**config.mk**
```make
export PLATFORM = asap7
export DESIGN_NAME = uart_tx_bh
export DESIGN_NICKNAME = d
export VERILOG_FILES = /design/src/rtl/uart_tx_bh.sv
export SDC_FILE = /design/constraint.sdc
export NUM_CORES = 1
export LEC_CHECK = 0
export ABC_CLOCK_PERIOD_IN_PS = 213
export BUFFER_PORTS_ARGS = -buffer_cell BUFx4_ASAP7_75t_R
export CAP_MARGIN = 40
export CORE_ASPECT_RATIO = 0.8
export CORE_UTILIZATION = 50
export CORNER = TC
export DETAILED_ROUTE_END_ITERATION = 10
export PLACE_DENSITY = 0.77
export SLEW_MARGIN = 20
export SYNTH_ARGS = -nofsm -noshare
export SYNTH_HDL_FRONTEND = slang
export SYNTH_SLANG_ARGS = --single-unit
```
**constraint.sdc**
```tcl
# times in ps, capacitances in fF
create_clock -name clk -period 213 [get_ports clk]
set_input_delay 10.65 -clock clk [delete_from_list [all_inputs] [get_ports clk]]
set_output_delay 10.65 -clock clk [all_outputs]
set_load 0.5 [all_outputs]
```
**src/rtl/uart_tx_bh.sv**
```systemverilog
// Serial transmitter: start bit, DATA_W data bits LSB first, optional even parity, one stop bit.
// Define UART_TX_PARITY_EN to include the even-parity bit between the last data bit and the stop bit.
module uart_tx_bh #(
    parameter int DATA_W       = 8,
    parameter int CLKS_PER_BIT = 4
) (
    input  logic              clk,
    input  logic              rst,
    input  logic [DATA_W-1:0] tx_data,
    input  logic              tx_valid,
    output logic              tx_ready,
    output logic              txd,
    output logic              busy
);

    localparam int CW = (CLKS_PER_BIT > 1) ? $clog2(CLKS_PER_BIT) : 1;
    localparam int BW = (DATA_W > 1) ? $clog2(DATA_W + 1) : 1;
    localparam logic [CW-1:0] BAUD_LAST = CW'(CLKS_PER_BIT - 1);
    localparam logic [BW-1:0] BIT_LAST  = BW'(DATA_W - 1);

    typedef enum logic [2:0] {
        S_IDLE   = 3'd0,
        S_START  = 3'd1,
        S_DATA   = 3'd2,
`ifdef UART_TX_PARITY_EN
        S_PARITY = 3'd3,
`endif
        S_STOP   = 3'd4
    } state_t;

    state_t            state_q, state_d;
    logic [CW-1:0]     baud_q, baud_d;
    logic [BW-1:0]     bit_q, bit_d;
    logic [DATA_W-1:0] shift_q, shift_d;
    logic              txd_q, txd_d;
    logic              ready_q, ready_d;
    logic              busy_q, busy_d;
`ifdef UART_TX_PARITY_EN
    logic              parity_q, parity_d;
`endif
    logic              baud_last;
    logic              next_bit;

    // Bit that will sit at position 0 after the next shift; a 1-bit word has none.
    generate
        if (DATA_W > 1) begin : g_next_wide
            assign next_bit = shift_q[1];
        end else begin : g_next_narrow
            assign next_bit = 1'b0;
        end
    endgenerate

    assign baud_last = (baud_q == BAUD_LAST);

    always_comb begin
        state_d  = state_q;
        baud_d   = baud_last ? '0 : baud_q + 1'b1;
        bit_d    = bit_q;
        shift_d  = shift_q;
        txd_d    = txd_q;
        ready_d  = ready_q;
        busy_d   = busy_q;
`ifdef UART_TX_PARITY_EN
        parity_d = parity_q;
`endif
        case (state_q)
            S_IDLE: begin
                baud_d = '0;
                if (tx_valid) begin
                    shift_d  = tx_data;
`ifdef UART_TX_PARITY_EN
                    parity_d = ^tx_data;
`endif
                    bit_d    = '0;
                    state_d  = S_START;
                    txd_d    = 1'b0;
                    ready_d  = 1'b0;
                    busy_d   = 1'b1;
                end
            end
            S_START: begin
                if (baud_last) begin
                    state_d = S_DATA;
                    txd_d   = shift_q[0];
                end
            end
            S_DATA: begin
                if (baud_last) begin
                    shift_d = shift_q >> 1;
                    if (bit_q == BIT_LAST) begin
                        bit_d   = '0;
`ifdef UART_TX_PARITY_EN
                        state_d = S_PARITY;
                        txd_d   = parity_q;
`else
                        state_d = S_STOP;
                        txd_d   = 1'b1;
`endif
                    end else begin
                        bit_d = bit_q + 1'b1;
                        txd_d = next_bit;
                    end
                end
            end
`ifdef UART_TX_PARITY_EN
            S_PARITY: begin
                if (baud_last) begin
                    state_d = S_STOP;
                    txd_d   = 1'b1;
                end
            end
`endif
            S_STOP: begin
                if (baud_last) begin
                    state_d = S_IDLE;
                    txd_d   = 1'b1;
                    ready_d = 1'b1;
                    busy_d  = 1'b0;
                end
            end
            default: begin
                state_d = S_IDLE;
                baud_d  = '0;
                txd_d   = 1'b1;
                ready_d = 1'b1;
                busy_d  = 1'b0;
            end
        endcase
    end

    always_ff @(posedge clk or negedge rst) begin
        if (!rst) begin
            state_q  <= S_IDLE;
            baud_q   <= '0;
            bit_q    <= '0;
            shift_q  <= '0;
            txd_q    <= 1'b1;
            ready_q  <= 1'b1;
            busy_q   <= 1'b0;
`ifdef UART_TX_PARITY_EN
            parity_q <= 1'b0;
`endif
        end else begin
            state_q  <= state_d;
            baud_q   <= baud_d;
            bit_q    <= bit_d;
            shift_q  <= shift_d;
            txd_q    <= txd_d;
            ready_q  <= ready_d;
            busy_q   <= busy_d;
`ifdef UART_TX_PARITY_EN
            parity_q <= parity_d;
`endif
        end
    end

    assign txd      = txd_q;
    assign tx_ready = ready_q;
    assign busy     = busy_q;

endmodule

```
==> results.cfg, run 1 <==
[cts]
numCtsBuffers = 3
htree_levels = 1
numClockSinks = 20
root_buffer = BUFx2
clock_latency_ps = 46
cts_buffer_depth = 2
cts_tree = done
clkSlewWorstSetupHoldPaths_ps = 32

[global_route]
grt_max_degree = 21
grt_pass1_wl_um = 523
grt_use_total = 0.06863
grt-ovfl-total = 0
grt_pass1_vias = 1218

[worst_setup_path]
cp_data_arrival_time_ps = 269
cp.required_ps = 259
r2r_start = state_q[1]$_DFFE_PN0P_
r2r-end = bit_q[2]$_DFFE_PN0P_
path_class = register to register
startpoint_type = register
endpoint_kind = register
crit_fanout = 8
reg2reg_depth = 6
rrSetupSlack_ps = -10

[power]
powerDensity_mw_per_mm2 = 25970
p_sw_mw = 0.2208
pwr-share-comb = 0.577
power_mw = 0.5755
clockPowerShare = 0.080
internal_power_mw = 0.3548
max-vdd-ir-drop_mv = 5.534
seqPwrFrac = 0.342
switching_share = 0.3836
p_leak_nw = 17.19

[route]
postRouteAntennaNets = 0
wl_per_cell_um = 1.462
avgViaCountPerCell = 6.269
drt-initial-drc-count = 20
vias = 1329
drc_errors = 0
totalWireLength_um = 310
drt_pass1_iterations = 3

[floorplan]
die_h_um = 7.229
core_um2 = 33.24
die_area_um2 = 61.71
die_w_um = 8.536
core.rowCount = 19
initial_utilization = 0.5140
top_level_ports = 14

[final_layout]
fillers = 183
nets = 187
syn2layout_area_growth_pct = 29.69
ff_latch_area_um2 = 7.582
drive_gt1_frac = 0.3908
multi_input_area_um2 = 7.932
layout.cells.non_filler = 212
num_antenna_cells = 0
fin_util = 0.6667
final_area_um2 = 22.16

[yosys]
async_flop_share = 1.000
yosysMostFrequentCell = DFFASRHQNx1
synth_cell_type_count = 28
synthTopCellsByArea = DFFASRHQNx1, OR3x1, AOI21x1
synth_top_cell_by_area = DFFASRHQNx1
syn_area_um2 = 17.09
synth_warnings = 1
synth_area_per_cell_um2 = 0.1424
synth-seq-cells = 20
netlist_instances = 120
synth_top_cells_by_count = DFFASRHQNx1, INVx1, OR3x1
synthFlopType = DFFASRHQNx1
synth_top_area_frac = 0.4437
yosysSeqAreaShare = 0.4437

[timing]
worst_hold_slack_ps = 4.857
fin_skew_ps = 4.377
tns_ps = -88.65
drv_slew = 0
setup_viol = 15
relSlewSlack = 0.7221
fin_crit_sh = 1.047
layout_min_cycle_time_ps = 223.0
rsz0062_at_grt = true
tightest_slew_ps = 88.93
max_freq_mhz = 4484
hold_violations = 0
worst_slack_ps = -10.02

[job]
cap_violations = 0

[placement]
hpwl_um = 243.1
dp.cells = 204
post-place-ws_ps = -16.44
routabilityCongestion = 0.4669
place_area_um2 = 21.43
io_buffers = 13

[min_path]
whs_path_depth = 3
min_to = shift_q[7]$_DFFE_PN0P_
min_path_type = primary input to register
worst_hold_startpoint = tx_data[7]

[outcome]
status = finished, violations left
violations = setup timing
==> power by group through the flow <==
stage          combinational, mW  clock [mW]  sequential [mW]
5_1_grt                    0.346      0.0503            0.199
4_1_cts                    0.328      0.0474            0.197
3_5_place_dp               0.320           0            0.200
6_report                   0.332      0.0463            0.197
3_3_place_gp               0.315           0            0.198
2_1_floorplan              0.231           0            0.206
==> how the worst max path moves through the flow <==
stage	startpoint	end	slack [ps]
global placement	state_q[1]$_DFFE_PN0P_	txd$_DFFE_PN1P_	-10
floorplan	baud_q[0]$_DFF_PN0_	bit_q[1]$_DFFE_PN0P_	-15
CTS	state_q[1]$_DFFE_PN0P_	bit_q[1]$_DFFE_PN0P_	-10
detailed placement	state_q[1]$_DFFE_PN0P_	txd$_DFFE_PN1P_	-16
finish	state_q[1]$_DFFE_PN0P_	bit_q[2]$_DFFE_PN0P_	-10
global route	state_q[1]$_DFFE_PN0P_	shift_q[0]$_DFFE_PN0P_	-16
==> timing repair <==
| item | in CTS | in global routing |
|---|---|---|
| gates cloned | 0 | 0 |
| hold endpoints to repair | 20 | 0 |
| endpoints found under the setup margin | 13 | 17 |
| hold buffers | 2 | 0 |
| pin swaps | 8 | 8 |
| setup buffers | 3 | 0 |
| resized for setup | 1 | 2 |
==> worst max-delay path, cell delays in order, from the launching register on <==
cell         delay, ps
DFFASRHQNx1         78
OR3x1               40
BUFx3               21
AOI21x1             25
BUFx3               27
OA21x2              22
OAI21x1              9
==> cell usage in the layout, fill, tap and decap left out, types with 2 or more instances in the layout <==
| cell | netlist | routed |
|---|---|---|
| OAI21x1 | 6 | 6 |
| XOR2x2 | 2 | 2 |
| OA211x2 | 8 | 8 |
| OA21x2 | 7 | 7 |
| BUFx4 | 0 | 13 |
| OR4x1 | 2 | 2 |
| TIEHIx1 | 1 | 20 |
| AND3x1 | 3 | 3 |
| DFFASRHQNx1 | 20 | 20 |
| BUFx2 | 2 | 5 |
| BUFx3 | 1 | 22 |
| INVx1 | 18 | 18 |
| AOI21x1 | 9 | 9 |
| AND2x2 | 5 | 4 |
| AO21x1 | 5 | 4 |
| OR3x1 | 15 | 15 |
==> routing by layer <==
layer | global-route usage | routed length, um
M3 | 0.1405 | 158
M5 | 0.01756 | 9
M4 | 0.01599 | 24
M2 | 0.1613 | 118
M7 | 0 | 0
M6 | 0 | 0
==> cell families (layout without fill, tap and decap cells) <==
logic type,count (synthesis),count (layout),share of synthesized area
flip-flops,20,20,0.4437
other,1,20,0.002560
buffers and inverters,25,60,0.09386
AND/OR/NAND/NOR,35,35,0.2005
XOR/XNOR,2,2,0.01877
AO/OA/AOI/OAI,37,37,0.2406
==> area by class of cell <==
cell class / count / area share
repair buffers: 39 / 0.1651
well taps: 38 / 0.05000
tie cells: 20 / 0.03947
inverters: 18 / 0.03553
flip-flops and latches: 20 / 0.3421
clock buffers: 3 / 0.009868
multi-input cells: 74 / 0.3579
==> state kept, by name, summed over array words and instances, names as in the netlist <==
signal    flops
shift_q       8
bit_q         4
state_q       3
baud_q        2
busy          1
tx_ready      1
txd           1
Note: power is estimated with default switching activity, not from simulation.
==> inputs of run 2 (changes only) <==
- SETUP_SLACK_MARGIN: default -> 10.0
==> run 2 against run 1 <==
Net effect: the flow still finishes with violations (setup timing); final area rose by 0.13%; first-iteration DRC count did not move; clock power is essentially flat; fmax shrank 0.11%; largest cell class unchanged; sequential cell count stayed put; worst hold slack improved by 0.14 ps; highest routed layer unchanged; via count increased by 0.45%; largest power group unchanged; register-to-register slack hardly changed.
==> results.cfg, run 2 (synthesis results as in run 1) <==
[worst_setup_path]
crit_chain = BUFx3, OA21x2, OA21x2, AND5x1, AOI21x1
endpoint_kind = register
cp_data_arrival_time_ps = 255
path_class = register to register
cp_slowest_cell = DFFASRHQNx1
worst_path_largest_cell_delay_ps = 77
startpoint_type = register
cp.required_ps = 245
crit_fanout = 15
worst-path-buf-inv = 1
crit_family = flip-flops
startpoint = state_q[1]$_DFFE_PN0P_
crit_top_cell = OA21x2
r2r_start = state_q[1]$_DFFE_PN0P_

[floorplan]
initial_utilization = 0.5140
core.rowCount = 19
core_um2 = 33.24
top_level_ports = 14
die_w_um = 8.536
die_area_um2 = 61.71
die_h_um = 7.229

[final_layout]
mostFrequentLayoutCell = BUFx3
largest_reg_flops = 8
fillers = 182
reg_top3 = shift_q x8, bit_q x4, state_q x3
syn2layout_area_growth_pct = 29.86
final_area_um2 = 22.19
num_antenna_cells = 0
layout.cells.non_filler = 212
drive_gt1_frac = 0.3908
regMostFlops = shift_q
layout_common_cells = BUFx3, DFFASRHQNx1, TIEHIx1, INVx1, OR3x1
nets = 187

[cts]
clkSlewWorstSetupHoldPaths_ps = 33
root_buffer = BUFx2
htree_levels = 1
cts_buffer_depth = 2
numClockSinks = 20
numCtsBuffers = 3
clock_latency_ps = 46
cts_tree = done

[timing]
setup_viol = 12
tns_ps = -86.11
tightest_slew_ps = 88.30
rsz0062_at_grt = true
fin_skew_ps = 4.458
relSlewSlack = 0.7241
max_freq_mhz = 4479
worst_slack_ps = -10.26
fin_crit_sh = 1.048
hold_violations = 0
drv_slew = 0
layout_min_cycle_time_ps = 223.3

[route]
postRouteAntennaNets = 0
drt-initial-drc-count = 20
wl_per_cell_um = 1.462
drc_errors = 0
totalWireLength_um = 310
drt_pass1_iterations = 3
vias = 1335
avgViaCountPerCell = 6.297

[outcome]
violations = setup timing
status = finished, violations left

[min_path]
min_path_type = primary input to register
worst_hold_startpoint = tx_data[7]

[job]
cap_violations = 0

[placement]
place_area_um2 = 21.43
routabilityCongestion = 0.4669
dp.cells = 204
hpwl_um = 243.1
post-place-ws_ps = -16.44
io_buffers = 13

[global_route]
grt_use_total = 0.06863
grt-ovfl-total = 0
grt_pass1_vias = 1224
grt_max_degree = 21
grt_pass1_wl_um = 523

[power]
power_mw = 0.5762
powerDensity_mw_per_mm2 = 25970
max-vdd-ir-drop_mv = 5.528
p_leak_nw = 17.28
run 2: cell types whose count changed in the layout (fill, tap and decap cells not counted):
cell and change:
BUFx4f -1, BUFx6f +1
run 2: area by class of cell:
type	instances	area, um2	share of cell area
Multi-Input combinational cell	74	7.932	0.3574
Sequential cell	20	7.582	0.3417
Timing Repair Buffer	39	3.689	0.1662
Tap cell	38	1.108	0.04993
Tie cell	20	0.8748	0.03942
Inverter	18	0.7873	0.03548
Clock buffer	3	0.2187	0.009855
run 2: final timing paths:
kind | cells past startpoint | endpoint | slack, ps
worst max-delay path | 5 | txd$_DFFE_PN1P_ | -10
worst min-delay path | 3 | shift_q[7]$_DFFE_PN0P_ | 5
min in group asynchronous | 3 | bit_q[2]$_DFFE_PN0P_ | 6
max in group asynchronous | 3 | tx_ready$_DFFE_PN1P_ | 156
worst min register to register | 1 | shift_q[4]$_DFFE_PN0P_ | 57
worst max register to register | 5 | txd$_DFFE_PN1P_ | -10
run 2: per-stage QoR:
stage / util / hold WS (ps)
floorplan: - / -16.02
global route: 0.6675 / 4.325
global placement: 0.6447 / 21.34
CTS: 0.6675 / 3.993
detailed placement: 0.6447 / 21.09
finish: 0.6675 / 4.997
run 2: worst register-to-register path, stage by stage, from the launching register on:
cell	delay (ps)
DFFASRHQNx1	77
BUFx3	40
OA21x2	29
OA21x2	23
AND5x1	27
AOI21x1	13
run 2: metal layers:
layer | routed length, um | GRT usage | vias to the layer above
M1 | - | - | 501
M3 | 157 | 0.1405 | 85
M4 | 26 | 0.01599 | 17
M5 | 9 | 0.01756 | 0
M7 | 0 | 0 | -
M2 | 116 | 0.1613 | 732
M6 | 0 | 0 | 0
run 2: timing repair:
item / in CTS / in global routing
hold endpoints to repair: 20 / 0
gates resized for setup: 4 / 0
pin swaps: 10 / 2
setup endpoints to repair: 18 / 20
setup buffers: 3 / 0
hold buffers: 2 / 0
run 2: power breakdown:
part           switching (mW)  internal, mW  total [mW]  leakage, nW
combinational           0.156         0.177       0.333         13.7
clock                  0.0316        0.0148      0.0464        0.205
sequential             0.0342         0.163       0.197         3.41
total                   0.222         0.355       0.576         17.3
==> inputs of run 3 (changes only) <==
--- a/config.mk
+++ b/config.mk
@@ -14,4 +14,5 @@
 export DETAILED_ROUTE_END_ITERATION = 10
 export PLACE_DENSITY = 0.77
+export RECOVER_POWER = 100
 export SETUP_SLACK_MARGIN = 10.0
 export SLEW_MARGIN = 20
==> constraint.sdc (replaced) <==
# times in ps, capacitances in fF
create_clock -name clk -period 213 [get_ports clk]
set_input_delay 31.95 -clock clk [delete_from_list [all_inputs] [get_ports clk]]
set_output_delay 31.95 -clock clk [all_outputs]
set_load 0.5 [all_outputs]
==> run 3 against run 2 <==
Net effect: the flow still finishes with violations (setup timing); die area is the same; sequential power is essentially flat; sequential share of layout area is essentially flat; critical endpoint unchanged; largest power group unchanged.
==> results.cfg, run 3 (synthesis results as in run 1) <==
[worst_setup_path]
worst-path-buf-inv = 1
crit_fanout = 15
endpoint_kind = register
path_class = register to register
crit_family = flip-flops
cp_slowest_cell = DFFASRHQNx1
cp.required_ps = 245
startpoint_type = register
crit_top_cell = OA21x2
cp_data_arrival_time_ps = 255
worst_path_largest_cell_delay_ps = 77
crit_chain = BUFx3, OA21x2, OA21x2, AND5x1, AOI21x1

[route]
dr_wl_m4_um = 23
wl_per_cell_um = 1.462
drc_errors = 0
postRouteAntennaNets = 0
totalWireLength_um = 310
drt-initial-drc-count = 20
wl_m3_um = 157
drt_pass1_iterations = 3
drt-m2-wl_um = 119
vias = 1302
avgViaCountPerCell = 6.142

[floorplan]
initial_utilization = 0.5140
core_um2 = 33.24
core.rowCount = 19
die_h_um = 7.229
top_level_ports = 14
die_area_um2 = 61.71
die_w_um = 8.536

[timing]
fin_crit_sh = 1.048
worst_hold_slack_ps = 7.348
rsz0062_at_grt = true
drv_slew = 0
setup_viol = 12
worst_slack_ps = -10.13
layout_min_cycle_time_ps = 223.1
fin_skew_ps = 4.431
max_freq_mhz = 4482
hold_violations = 0
relSlewSlack = 0.7189
tightest_slew_ps = 89.94

[power]
max-vdd-ir-drop_mv = 5.523
powerDensity_mw_per_mm2 = 26080
p_leak_nw = 17.35

[global_route]
grt_max_degree = 21
grt-ovfl-total = 0
grt_pass1_vias = 1220
grt_use_total = 0.06813
grt_pass1_wl_um = 519

[final_layout]
mostFrequentLayoutCell = BUFx3
reg_top3 = shift_q x8, bit_q x4, state_q x3
regMostFlops = shift_q
num_antenna_cells = 0
drive_gt1_frac = 0.3908
syn2layout_area_growth_pct = 29.78
layout_common_cells = BUFx3, DFFASRHQNx1, TIEHIx1, INVx1, OR3x1
nets = 187
largest_reg_flops = 8
layout.cells.non_filler = 212

[placement]
post-place-ws_ps = -16.44
hpwl_um = 243.1
io_buffers = 13
dp.cells = 204
routabilityCongestion = 0.4669

[cts]
clock_latency_ps = 46
cts_buffer_depth = 2
root_buffer = BUFx2
htree_levels = 1
numClockSinks = 20
cts_tree = done
numCtsBuffers = 3
clkSlewWorstSetupHoldPaths_ps = 33

[min_path]
min_path_type = primary input to async pin

[job]
cap_violations = 0

[outcome]
violations = setup timing
status = finished, violations left
run 3: cell types whose count changed in the layout (fill, tap and decap cells not counted):
cell and delta:
BUFx4 -1, BUFx3 +1
run 3: per-stage QoR:
stage | TNS [ps] | area [um2] | total power, mW | utilization
4_1_cts | -84.06 | 22.12 | 0.5749 | 0.6654
3_5_place_dp | -61.58 | 21.43 | 0.5200 | 0.6447
6_report | -83.87 | 22.18 | 0.5784 | 0.6671
5_1_grt | -168.4 | 22.18 | 0.5988 | 0.6671
3_3_place_gp | -26.76 | 21.43 | 0.5132 | 0.6447
2_1_floorplan | -72.93 | 17.92 | 0.4371 | -
run 3: final cells by class:
cell class,instances,area [um2]
Sequential cell,20,7.582
Tie cell,20,0.8748
Tap cell,38,1.108
Inverter,18,0.7873
Fill cell,178,11.07
Timing Repair Buffer,39,3.674
Clock buffer,3,0.2187
Multi-Input combinational cell,74,7.932
run 3: per-layer routing:
layer / share of wire / GRT usage
M5: 0.029 / 0.01756
M6: 0 / 0
M3: 0.51 / 0.1388
M7: 0 / 0
M2: 0.38 / 0.1607
M4: 0.074 / 0.01599
run 3: path summary, 6_finish.rpt:
check / start / endpoint / slack (ps) / depth (start not counted)
max: state_q[1]$_DFFE_PN0P_ / txd$_DFFE_PN1P_ / -10 / 5
min: rst / bit_q[2]$_DFFE_PN0P_ / 7 / 2
max reg2reg: state_q[1]$_DFFE_PN0P_ / txd$_DFFE_PN1P_ / -10 / 5
min reg2reg: shift_q[4]$_DFFE_PN0P_ / shift_q[4]$_DFFE_PN0P_ / 57 / 1
max in group asynchronous: rst / tx_ready$_DFFE_PN1P_ / 156 / 2
min in group clk: tx_data[7] / shift_q[7]$_DFFE_PN0P_ / 26 / 3
run 3: timing repair:
action                                 4_1_cts  5_1_grt
cloned                                       0        0
pin swaps                                   10        2
resized for setup                            4        0
setup buffers                                3        1
endpoints found under the hold margin       20        0
setup endpoints to repair                   18       21
hold buffers                                 1        0
run 3: worst register-to-register path, stage delays in order (launching register included):
cell	delay, ps
DFFASRHQNx1	77
BUFx3	40
OA21x2	29
OA21x2	23
AND5x1	27
AOI21x1	13
run 3: where the power goes:
| group | internal [mW] | switching, mW | total (mW) |
|---|---|---|---|
| Sequential | 0.163 | 0.0337 | 0.196 |
| Clock | 0.0148 | 0.0316 | 0.0464 |
| Combinational | 0.179 | 0.156 | 0.336 |
| Total | 0.357 | 0.222 | 0.578 |
